File: src/rtl/spi_reg_pkg.sv
// spi_reg_pkg
//   Shared definitions for the SPI register-access controller.
//   - state_t        : controller FSM states
//   - CMD_*          : command byte field positions for the default 8-bit geometry
//                      (1 rw bit, 3 length bits, 4 address bits)
//   - CS_MIN_HIGH    : minimum cs high time, in clk periods, between read bytes
package spi_reg_pkg;

    typedef enum logic [1:0] {
        IDLE  = 2'd0,
        FETCH = 2'd1,
        LOAD  = 2'd2,
        DATA  = 2'd3
    } state_t;

    localparam int CMD_RW_BIT   = 7;
    localparam int CMD_LEN_LSB  = 4;
    localparam int CMD_ADDR_LSB = 0;

    localparam int CS_MIN_HIGH  = 6;

endpackage

File: src/rtl/cs_edge_sync.sv
// cs_edge_sync
//   Brings the raw SPI chip select into the clk domain and produces
//   single-cycle edge pulses.
//   Ports:
//     clk     in  : system clock
//     rst     in  : synchronous active-high reset
//     cs      in  : raw chip select, active low, asynchronous to clk
//     cs_rise out : one-cycle pulse after a synchronised low-to-high transition
//     cs_fall out : one-cycle pulse after a synchronised high-to-low transition
module cs_edge_sync (
    input  logic clk,
    input  logic rst,
    input  logic cs,
    output logic cs_rise,
    output logic cs_fall
);

    logic sync1;
    logic sync2;
    logic prev;

    // Two synchroniser flops followed by a history flop for edge detection.
    // Everything resets to 1 (deselected) so leaving reset never looks like an edge.
    always_ff @(posedge clk) begin
        if (rst) begin
            sync1 <= 1'b1;
            sync2 <= 1'b1;
            prev  <= 1'b1;
        end else begin
            sync1 <= cs;
            sync2 <= sync1;
            prev  <= sync2;
        end
    end

    assign cs_rise = sync2 & ~prev;
    assign cs_fall = ~sync2 & prev;

endmodule

File: src/rtl/spi_reg_ctrl.sv
// spi_reg_ctrl
//   Sequences a byte-wide SPI slave shift register against a small register
//   bus. The first byte of a transfer is a command {rw, len-1, addr}; the
//   following bytes are burst data, with the address incrementing (and
//   wrapping) after each byte.
//   Ports:
//     clk        in  : system clock
//     rst        in  : synchronous active-high reset
//     cs         in  : raw SPI chip select, active low, asynchronous
//     spi_p_out  in  : byte received by the SPI slave
//     spi_p_in   out : byte the SPI slave transmits (captured on cs fall)
//     status     in  : status byte returned while idle
//     err_clr    in  : pulse that clears err
//     reg_addr   out : register bus address
//     reg_wdata  out : register write data
//     reg_we     out : one-cycle write strobe
//     reg_re     out : one-cycle read strobe
//     reg_rdata  in  : read data, valid the cycle after reg_re
//     busy       out : high whenever the FSM is not idle
//     err        out : sticky overrun flag
module spi_reg_ctrl
    import spi_reg_pkg::*;
#(
    parameter int WIDTH  = 8,
    parameter int ADDR_W = 4,
    parameter int LEN_W  = 3
) (
    input  logic              clk,
    input  logic              rst,
    input  logic              cs,
    input  logic [WIDTH-1:0]  spi_p_out,
    output logic [WIDTH-1:0]  spi_p_in,
    input  logic [WIDTH-1:0]  status,
    input  logic              err_clr,
    output logic [ADDR_W-1:0] reg_addr,
    output logic [WIDTH-1:0]  reg_wdata,
    output logic              reg_we,
    output logic              reg_re,
    input  logic [WIDTH-1:0]  reg_rdata,
    output logic              busy,
    output logic              err
);

    logic cs_rise;
    logic cs_fall;

    cs_edge_sync u_cs_edge_sync (
        .clk     (clk),
        .rst     (rst),
        .cs      (cs),
        .cs_rise (cs_rise),
        .cs_fall (cs_fall)
    );

    state_t            state, state_n;
    logic [ADDR_W-1:0] addr, addr_n;
    logic [LEN_W-1:0]  remaining, remaining_n;
    logic              is_read, is_read_n;
    logic [WIDTH-1:0]  spi_p_in_n;
    logic [WIDTH-1:0]  reg_wdata_n;
    logic [ADDR_W-1:0] reg_addr_n;
    logic              reg_we_n;
    logic              reg_re_n;
    logic              err_n;

    // State, counters and all bus-facing outputs are registered here.
    always_ff @(posedge clk) begin
        if (rst) begin
            state     <= IDLE;
            addr      <= '0;
            remaining <= '0;
            is_read   <= 1'b0;
            spi_p_in  <= '0;
            reg_addr  <= '0;
            reg_wdata <= '0;
            reg_we    <= 1'b0;
            reg_re    <= 1'b0;
            err       <= 1'b0;
        end else begin
            state     <= state_n;
            addr      <= addr_n;
            remaining <= remaining_n;
            is_read   <= is_read_n;
            spi_p_in  <= spi_p_in_n;
            reg_addr  <= reg_addr_n;
            reg_wdata <= reg_wdata_n;
            reg_we    <= reg_we_n;
            reg_re    <= reg_re_n;
            err       <= err_n;
        end
    end

    // Next-state logic. Strobes are computed one cycle early so they appear
    // registered: reg_re is high while the FSM sits in FETCH, and reg_we is
    // high in the cycle after the data byte's cs_rise.
    always_comb begin
        state_n     = state;
        addr_n      = addr;
        remaining_n = remaining;
        is_read_n   = is_read;
        spi_p_in_n  = spi_p_in;
        reg_addr_n  = reg_addr;
        reg_wdata_n = reg_wdata;
        reg_we_n    = 1'b0;
        reg_re_n    = 1'b0;

        // A new byte starting before the read data is loaded is an overrun;
        // the set has priority over a coincident clear.
        err_n = err;
        if (err_clr) begin
            err_n = 1'b0;
        end
        if (cs_fall && (state == FETCH || state == LOAD)) begin
            err_n = 1'b1;
        end

        case (state)
            IDLE: begin
                spi_p_in_n = status;
                if (cs_rise) begin
                    addr_n      = spi_p_out[ADDR_W-1:0];
                    remaining_n = spi_p_out[WIDTH-2 -: LEN_W];
                    is_read_n   = spi_p_out[WIDTH-1];
                    if (spi_p_out[WIDTH-1]) begin
                        state_n    = FETCH;
                        reg_re_n   = 1'b1;
                        reg_addr_n = spi_p_out[ADDR_W-1:0];
                    end else begin
                        state_n = DATA;
                    end
                end
            end

            FETCH: begin
                state_n = LOAD;
            end

            LOAD: begin
                spi_p_in_n = reg_rdata;
                state_n    = DATA;
            end

            DATA: begin
                if (cs_rise) begin
                    if (!is_read) begin
                        reg_we_n    = 1'b1;
                        reg_wdata_n = spi_p_out;
                        reg_addr_n  = addr;
                    end
                    if (remaining != '0) begin
                        remaining_n = remaining - LEN_W'(1);
                        addr_n      = addr + ADDR_W'(1);
                        if (is_read) begin
                            state_n    = FETCH;
                            reg_re_n   = 1'b1;
                            reg_addr_n = addr + ADDR_W'(1);
                        end
                    end else begin
                        state_n = IDLE;
                    end
                end
            end

            default: begin
                state_n = IDLE;
            end
        endcase
    end

    assign busy = (state != IDLE);

endmodule
File: config.mk
export PLATFORM = ihp-sg13g2
export DESIGN_NAME = spi_reg_ctrl
export DESIGN_NICKNAME = d
export VERILOG_FILES = /design/src/rtl/spi_reg_pkg.sv /design/src/rtl/cs_edge_sync.sv /design/src/rtl/spi_reg_ctrl.sv
export SDC_FILE = /design/constraint.sdc
export NUM_CORES = 1
export LEC_CHECK = 0
export BUFFER_PORTS_ARGS = -buffer_cell sg13g2_buf_1
export CAP_MARGIN = 20
export CORE_UTILIZATION = 48
export CTS_BUF_LIST = sg13g2_buf_8
export DETAILED_ROUTE_END_ITERATION = 7
export PLACE_DENSITY = 0.89
export SLEW_MARGIN = 10
export SYNTH_ARGS = -nofsm -noshare
export SYNTH_HDL_FRONTEND = slang
export SYNTH_HIERARCHICAL = 1
export SYNTH_SLANG_ARGS = --single-unit
File: constraint.sdc
create_clock -name clk -period 1.05 [get_ports clk]
set_clock_uncertainty 0.1 [all_clocks]
set_input_delay 0.0525 -clock clk [delete_from_list [all_inputs] [get_ports clk]]
set_output_delay 0.0525 -clock clk [all_outputs]
set_load 0.005 [all_outputs]
==> results_dict.tcl, run 1 <==
set metrics [dict create \
    status "complete, but fails checks" \
    crit_path_cell_trace "buf_8, nor3_2, nand3_1, nand3_1, nor2b_2, a21o_1" \
    holdPathEnd "err" \
    hold_depth 4 \
    finalSetupViolCount 15 \
    nWellTaps 0 \
    drive_gt1_share_pct 16.9 \
    violations "negative setup slack" \
    post-place-ws_ns -0.118 \
    drt-metal2-wl_um 4570 \
    pwr-share-seq_pct 59.9 \
    grt_max_degree 9 \
    clk_pin_slew_ns 0.03 \
    slew_headroom_pct 91.6 \
    irDropWorstVdd_uv 4900 \
    intPower_w 0.00266 \
    layout_setup_ws_ns -0.0836 \
    drt-total-wl_um 8120 \
    dp_hpwl_um 5980 \
    cpMaxStageDelayCell "dfrbpq_2" \
    cp-end-kind "flip-flop" \
    routed-wl-metal4_um 587 \
    core_um2 7070 \
    synthesis.area_um2 3510 \
    cts_sinks 36 \
    dr_wl_metal3_um 2940 \
    syn_inst 230 \
    first_pass_iters 4 \
    grt_pass1_vias 1938 \
    clk_path_buf_depth 2 \
    final_cell_area_um2 4900 \
    gp_congestion 0.474 \
    die_w_um 121 \
    min_from "err_clr" \
    swShare_pct 17.2 \
    ff2ff_path_depth 6 \
    die_h_um 121 \
    pin_count 52 \
    start_util_pct 49.7 \
    yosys_warnings 4 \
    drv_fanout 0 \
    cp.required_ns 1.00 \
    htreeDepth 3 \
    rsz0062_at_grt "true" \
    drcViolationCount 0 \
    synthFlopType "dfrbpq_1" \
    ant_nets 0 \
    antenna-diode-count 0 \
    drt-initial-drc-count 139 \
    power.density_nw_per_um2 656 \
    final_hold_viol_count 0 \
    tritoncts "done" \
    p_clk_share_pct 32.0 \
    track_usage_pct 7.73 \
    grt_overflow 0 \
    placedInstanceArea_um2 4310 \
    period_minus_slack_ns 1.13 \
    max_freq_mhz 882 \
    period_share_pct 108 \
    numPortBuffers 51 \
    numCtsBuffers 9 \
    worstSetupPathType "flip-flop to flip-flop" \
    comb_power_share_pct 8.1 \
    holdWs_ns 0.0120 \
    rrSetupSlack_ns -0.08 \
    syn_area_per_cell_um2 15.3 \
    critPathLaunchType "flip-flop" \
    cap_violations 0 \
    p_switching_w 0.000553 \
    critical_path.max_stage_delay_ns 0.20 \
    p_leak_nw 169 \
    cp_max_fo 4 \
    path_common_cell "nand3_1" \
    final_nets 398 \
    r2r-end "reg_addr[0]" \
    antenna_found_initial 0 \
    tns_ns -0.533 \
    slew_violations 0 \
    dieArea_um2 14500 \
    wire_per_inst_um 21.8 \
    cts_root_buffer "buf_8" \
    synth-seq-cells 36 \
    hold_path_class "input port to flip-flop" \
    arrival_ns 1.09 \
    synth_seq_area_share_pct 50.2 \
    syn2layout_area_growth_pct 39.3 \
    grt_pass1_wl_um 12200 \
    clk_latency_ns 0.17 \
    via_per_inst 5.56 \
    vias 2068 \
    worstReg2RegStart "remaining[0]" \
    worst_pin_slew_ns 0.209 \
    fp-row-count 22 \
    yosysUniqueCellTypes 28 \
]
[placed cells by master (no fill, tap or decap)]
cell type	instances
buf_1	85
tiehi	36
dfrbpq_1	31
nor2_1	27
a21oi_1	26
nand2_1	26
buf_2	13
buf_8	12
nand2_2	11
inv_1	10
o21ai_1	10
a22oi_1	9
nor2b_1	8
a21o_1	7
dlygate4sd3_1	7
nand3_1	5
a21oi_2	5
dfrbpq_2	5
and2_1	4
a221oi_1	4
nand2b_1	4
or2_1	4
nor2_2	3
nor3_2	3
nor3_1	3
nor2b_2	3
and2_2	2
buf_4	2
or3_1	1
and3_2	1
nor4_2	1
inv_2	1
a21o_2	1
xor2_1	1
mux2_1	1
[worst max-delay path: cells and delay by family (launching register included)]
| family | cells | cell delay [ns] |
|---|---|---|
| flops | 1 | 0.20 |
| buf+inv | 1 | 0.08 |
| compound gates | 1 | 0.12 |
| simple gates | 4 | 0.51 |
[cells in the mapped netlist (5+ instances only)]
master     n  area [um^2]
nand2_1   37          269
dfrbpq_1  36         1760
a21oi_1   31          281
nor2_1    29          210
o21ai_1   10         90.7
a22oi_1    9         97.6
nor2b_1    9         81.6
a21o_1     7         88.9
buf_1      7         50.8
inv_1      7         38.1
and2_1     6         54.4
buf_2      5         45.4
nand3_1    5         45.4
nor3_1     5         45.4
[through the flow]
step / cells / util [%] / total power [W]
after floorplan: 264 / - / 0.00207
after global placement: 344 / 61.0 / 0.00215
after detailed placement: 344 / 61.0 / 0.00216
after CTS: 367 / 67.1 / 0.00321
after global routing: 372 / 69.3 / 0.00332
final: 372 / 69.3 / 0.00321
[repair_timing]
item                                    4_1_cts  5_1_grt
hold buffers                                  7        0
gates resized for setup                      16       27
endpoints found under the hold margin         8        0
endpoints found under the setup margin       21       32
setup buffers                                 3        5
pin swaps                                     9       24
[registers in the layout (all words and copies together) (netlist names), 2 cells and up]
register   flops
state          2
addr           4
remaining      3
reg_addr       4
reg_wdata      8
spi_p_in       8
[cell type report]
type,count,area (um^2)
clock buffer,9,212
sequential,36,1770
clock inverter,4,21.8
multi-input combinational,170,1640
timing repair buffer,110,949
inverter,7,39.9
fill,325,2170
tie,36,261
[per-layer routing]
layer   up-vias  share of wire (%)  track usage [%]
Metal2      916                 56             21.9
Metal5        -               0.22                0
Metal3       94                 36             10.5
Metal4        2                7.2                0
Metal1     1056                  -                -
[power by group through the flow]
stage	sequential (W)	combinational (W)	clock [W]
after global routing	0.00193	0.000291	0.00110
after global placement	0.00193	0.000218	0
final	0.00192	0.000261	0.00103
after CTS	0.00192	0.000247	0.00104
after detailed placement	0.00193	0.000224	0
after floorplan	0.00193	0.000138	0
[worst max path at each step]
stage                              start  depth (start not counted)          end
floorplan           u_cs_edge_sync/sync2                          7  reg_addr[2]
global placement    u_cs_edge_sync/sync2                          7      addr[3]
detailed placement  u_cs_edge_sync/sync2                          8  reg_addr[3]
CTS                 u_cs_edge_sync/sync2                          8      addr[2]
global route                remaining[0]                          6  reg_addr[0]
finish                      remaining[0]                          6  reg_addr[0]
[cell families after synthesis]
family          synth area share (%)
compound gates                  18.0
simple gates                    24.7
other cells                    0.413
xor+xnor                       0.413
buf+inv                         5.83
mux                            0.516
flops                           50.2
(Power assumes the default switching activity.)
==> inputs of run 2 (changes only) <==
--- a/config.mk
+++ b/config.mk
@@ -11,5 +11,5 @@
 export CTS_BUF_LIST = sg13g2_buf_8
 export DETAILED_ROUTE_END_ITERATION = 7
-export PLACE_DENSITY = 0.89
+export PLACE_DENSITY = 0.86
 export SLEW_MARGIN = 10
 export SYNTH_ARGS = -nofsm -noshare
==> constraint.sdc (replaced) <==
create_clock -name clk -period 1.3 [get_ports clk]
set_clock_uncertainty 0.1 [all_clocks]
set_input_delay 0.065 -clock clk [delete_from_list [all_inputs] [get_ports clk]]
set_output_delay 0.065 -clock clk [all_outputs]
set_load 0.02 [all_outputs]
==> run 2 against run 1 <==
Effect of this change:
- the flow now finishes without violations
- worst hold slack worse by 0.0085 ns
- sequential power shrank 19%
- global-route usage shrank 0.76 points
- critical path depth is 1 higher
- non-clock buffer count shrank 30
- via count fell by 9.9%
- setup slack improved by 0.17 ns
- core utilization decreased by 6.5 points
- count of clock-buffer cells in the layout unchanged
- cell count is 8.1% lower
==> results_dict.tcl, run 2 (synthesis gave the netlist of run 1 again) <==
set metrics [dict create \
    total_power_w 0.00257 \
    cp-end-kind "flip-flop" \
    drv_fanout 0 \
    dp.cells 324 \
    critical_path.max_stage_delay_ns 0.19 \
    worstReg2RegStart "u_cs_edge_sync/sync2" \
    first_pass_iters 4 \
    numPortBuffers 51 \
    utilization_pct 62.8 \
    p_clk_share_pct 32.1 \
    final_cell_mix "74 x buf_1, 37 x nand2_1, 36 x dfrbpq_1, 36 x tiehi, 31 x a21oi_1" \
    top_regs "reg_wdata x8, spi_p_in x8" \
    grt_overflow 0 \
    critPathLaunchType "flip-flop" \
    period_share_pct 93.1 \
    drt-total-wl_um 7130 \
    via_per_inst 5.45 \
    drt-initial-drc-count 86 \
    ant_nets 0 \
    hold_depth 3 \
    hold_path_class "input port to flip-flop" \
    nWellTaps 0 \
    swShare_pct 17.3 \
    antenna_found_initial 0 \
    period_minus_slack_ns 1.21 \
    worstSetupPathType "flip-flop to flip-flop" \
    status "finished, final reports clean" \
    finalSetupViolCount 0 \
    cp_max_fo 5 \
    core_um2 7070 \
    drive_gt1_share_pct 5.26 \
    die_w_um 121 \
    die_h_um 121 \
    min_from "spi_p_out[4]" \
    slew_headroom_pct 91.2 \
    vias 1863 \
    cp-startpoint "u_cs_edge_sync/sync2" \
    track_usage_pct 6.97 \
    max_freq_mhz 826 \
    syn2layout_area_growth_pct 26.2 \
    wire_per_inst_um 20.9 \
    arrival_ns 1.15 \
    grt_pass1_wl_um 11100 \
    cts_root_buffer "buf_8" \
    worst_pin_slew_ns 0.221 \
    start_util_pct 49.7 \
    stdcell_count 342 \
    p_leak_nw 180 \
    fp-row-count 22 \
    dieArea_um2 14500 \
    crit_path_cell_trace "nor2b_1, and3_1, buf_1, nor2b_2, buf_2, nand2_1, a21oi_1" \
    pin_count 52 \
    rsz0062_at_grt "false" \
    gp_congestion 0.465 \
    power.density_nw_per_um2 579 \
    fillCellCount 400 \
    cap_violations 0 \
    slew_violations 0 \
    comb_power_share_pct 7.5 \
    dp_hpwl_um 5710 \
    clk_path_buf_depth 2 \
    irDropWorstVdd_uv 5750 \
    antenna-diode-count 0 \
    clk_pin_slew_ns 0.03 \
    p_switching_w 0.000443 \
    cp.required_ns 1.24 \
    tritoncts "done" \
    cpMaxStageDelayCell "dfrbpq_1" \
    tns_ns 0 \
    rrSetupSlack_ns 0.09 \
    htreeDepth 3 \
    final_nets 368 \
    grt_pass1_vias 1771 \
    final_hold_viol_count 0 \
    final_common_cell "buf_1" \
    numCtsBuffers 9 \
    grt_max_degree 9 \
    pwr-share-seq_pct 60.4 \
    ff2ff_path_depth 7 \
    holdWs_ns 0.00349 \
    intPower_w 0.00212 \
    cts_sinks 36 \
    drcViolationCount 0 \
    clk_latency_ns 0.17 \
]
run 2: timing repair:
item                                   CTS  global route
setup buffers                            0             3
setup endpoints to repair                0             2
resized for setup                        0             1
hold buffers                             2             0
endpoints found under the hold margin    2             0
run 2: worst max-delay path: cells and delay by family, from the launching register on:
kind                   cells  cell delay (ns)
AND/OR/NAND/NOR            4             0.51
buffers and inverters      2             0.20
flip-flops                 1             0.19
AO/OA/AOI/OAI              1             0.08
run 2: through the flow:
step | setup slack (ns) | area [um^2]
5_1_grt | 0.00679 | 4430
3_5_place_dp | 0.0941 | 4140
6_report | 0.0900 | 4430
3_3_place_gp | 0.133 | 4140
4_1_cts | 0.0774 | 4410
2_1_floorplan | 0.265 | 3760
run 2: power groups by stage:
stage / sequential (W) / clock (W) / combinational, W
final: 0.00155 / 0.000823 / 0.000193
after global routing: 0.00155 / 0.000890 / 0.000212
after CTS: 0.00155 / 0.000839 / 0.000191
after detailed placement: 0.00156 / 0 / 0.000186
after global placement: 0.00156 / 0 / 0.000182
after floorplan: 0.00157 / 0 / 0.000114
run 2: area by class of cell:
type	count	area (um^2)	area share (%)
sequential	36	1760	39.8
multi-input combinational	170	1530	34.5
timing repair buffer	80	606	13.7
tie	36	261	5.89
clock buffer	9	212	4.79
inverter	7	38.1	0.859
clock inverter	4	21.8	0.491
run 2: per-layer routing:
metal | up-vias | routed length [um] | global-route usage (%) | part of all wire (%)
Metal1 | 995 | - | - | -
Metal2 | 799 | 4120 | 19.8 | 58
Metal3 | 69 | 2650 | 9.18 | 37
Metal4 | 0 | 359 | 0.231 | 5.0
Metal5 | - | 0 | 0 | 0
run 2: final timing paths:
kind / end
min reg2reg: u_cs_edge_sync/sync2
min: reg_wdata[4]
max: reg_wdata[3]
max reg2reg: reg_wdata[3]
==> inputs of run 3 (changes only) <==
- SLEW_MARGIN: 10 -> 20
- clock period: 1.3 -> 1.4 ns (I/O delays scaled with it)
==> run 3 against run 2 <==
Effect of this change:
- count of clock-buffer cells in the layout is the same
- fmax down 3.9%
- final area is 1.7% lower
- critical path type unchanged
- largest power group unchanged
==> results_dict.tcl, run 3 (synthesis gave the netlist of run 1 again) <==
set metrics [dict create \
    pin_count 52 \
    r2r-end "addr[2]" \
    period_minus_slack_ns 1.26 \
    total_power_w 0.00237 \
    via_per_inst 5.45 \
    final_common_cell "buf_1" \
    rrSetupSlack_ns 0.14 \
    fp-row-count 22 \
    nWellTaps 0 \
    cp-startpoint "remaining[0]" \
    top_layer_used "Metal4" \
    path_buf_inv 0 \
    hold_path_class "input port to flip-flop" \
    drv_fanout 0 \
    vias 1808 \
    cp-end-kind "flip-flop" \
    max_freq_mhz 794 \
    gp_congestion 0.447 \
    start_util_pct 49.7 \
    tns_ns 0 \
    cp.required_ns 1.34 \
    rsz0062_at_grt "false" \
    crit_family "compound AO/OA/AOI/OAI gates" \
    cp_max_fo 7 \
    cts_setup_buffers 0 \
    critPathLaunchType "flip-flop" \
    path_common_cell "o21ai_1" \
    worstReg2RegStart "remaining[0]" \
    ff2ff_path_depth 5 \
    grt_pass1_vias 1748 \
    clk_path_buf_depth 2 \
    cp_num_cells 5 \
    drive_gt1_share_pct 4.82 \
    core_um2 7070 \
    drcViolationCount 0 \
    wire_per_inst_um 21.3 \
    drt-total-wl_um 7060 \
    die_h_um 121 \
    drt-metal2-wl_um 4110 \
    cpMaxStageDelayCell "a22oi_1" \
    numCtsBuffers 9 \
    finalSetupViolCount 0 \
    slew_headroom_pct 88.3 \
    slew_violations 0 \
    tritoncts "done" \
    cts_sinks 36 \
    final_cell_mix "66 x buf_1, 37 x nand2_1, 36 x dfrbpq_1, 36 x tiehi, 31 x a21oi_1" \
    status "finished, final reports clean" \
    track_usage_pct 7.01 \
    routed-wl-metal4_um 237 \
    dieArea_um2 14500 \
    period_share_pct 89.9 \
    grt_pass1_wl_um 11000 \
    first_pass_iters 4 \
    p_leak_nw 185 \
    critical_path.max_stage_delay_ns 0.27 \
    antenna_found_initial 0 \
    grt_max_degree 9 \
    irDropWorstVdd_uv 4170 \
    clk_pin_slew_ns 0.03 \
    numPortBuffers 51 \
    final_hold_viol_count 0 \
    crit_path_end "addr[2]" \
    ant_nets 0 \
    antenna-diode-count 0 \
    dp_hpwl_um 5540 \
    grt_overflow 0 \
    holdWs_ns 0.00970 \
    clk_latency_ns 0.17 \
    die_w_um 121 \
    cap_violations 0 \
    htreeDepth 3 \
    drt-initial-drc-count 133 \
    syn2layout_area_growth_pct 24.0 \
    arrival_ns 1.20 \
    worst_pin_slew_ns 0.293 \
    top_regs "reg_wdata x8, spi_p_in x8" \
    worstSetupPathType "flip-flop to flip-flop" \
    dr_wl_metal3_um 2720 \
    cts_root_buffer "buf_8" \
    crit_path_cell_trace "or3_1, a22oi_1, o21ai_1, o21ai_1, nor2b_1" \
    power.density_nw_per_um2 545 \
    final_nets 358 \
]
-- run 3: cell count changes in the layout (fill, tap and decap cells not counted), sizes merged --
cell	delta
buf	-10
-- run 3: routing by layer --
metal,vias to the layer above,global-route usage (%)
Metal5,-,0
Metal4,0,0
Metal3,48,9.33
Metal2,790,20.0
Metal1,970,-
-- run 3: where the power goes --
part           switching, W  internal, W
sequential        0.0000152      0.00143
clock              0.000280     0.000479
combinational      0.000110    0.0000646
-- run 3: worst register-to-register path: stages, from the launching register on --
cell and delay (ns):
dfrbpq_1 0.23, or3_1 0.23, a22oi_1 0.27, o21ai_1 0.12
o21ai_1 0.05, nor2b_1 0.12
-- run 3: per-stage QoR --
stage	utilization (%)	worst slack, ns	instances	instance area, um^2
finish	61.7	0.141	332	4360
global route	61.7	0.0689	332	4360
CTS	61.7	0.159	332	4360
detailed placement	57.9	0.182	317	4090
global placement	57.9	0.230	317	4090
floorplan	-	0.365	264	3760
-- run 3: how the worst min path moves through the flow --
stage,start,slack (ns),depth (start not counted),end
2_1_floorplan,rst,0.08,1,u_cs_edge_sync/prev
3_3_place_gp,cs,0.14,2,u_cs_edge_sync/sync1
3_5_place_dp,cs,0.15,2,u_cs_edge_sync/sync1
5_1_grt,spi_p_out[1],0.005,3,reg_wdata[1]
6_report,spi_p_out[6],0.01,3,reg_wdata[6]
4_1_cts,spi_p_out[6],0.004,3,reg_wdata[6]
-- run 3: cell type report --
| type | instances | area, um^2 |
|---|---|---|
| Timing Repair Buffer | 70 | 530 |
| Inverter | 7 | 38.1 |
| Fill cell | 396 | 2710 |
| Multi-Input combinational cell | 170 | 1530 |
| Tie cell | 36 | 261 |
| Sequential cell | 36 | 1760 |
| Clock buffer | 9 | 212 |
| Clock inverter | 4 | 21.8 |
-- run 3: timing repair --
item,in CTS,in global routing
resized for setup,0,1
endpoints found under the hold margin,2,0
setup endpoints to repair,0,1
hold buffers,2,0
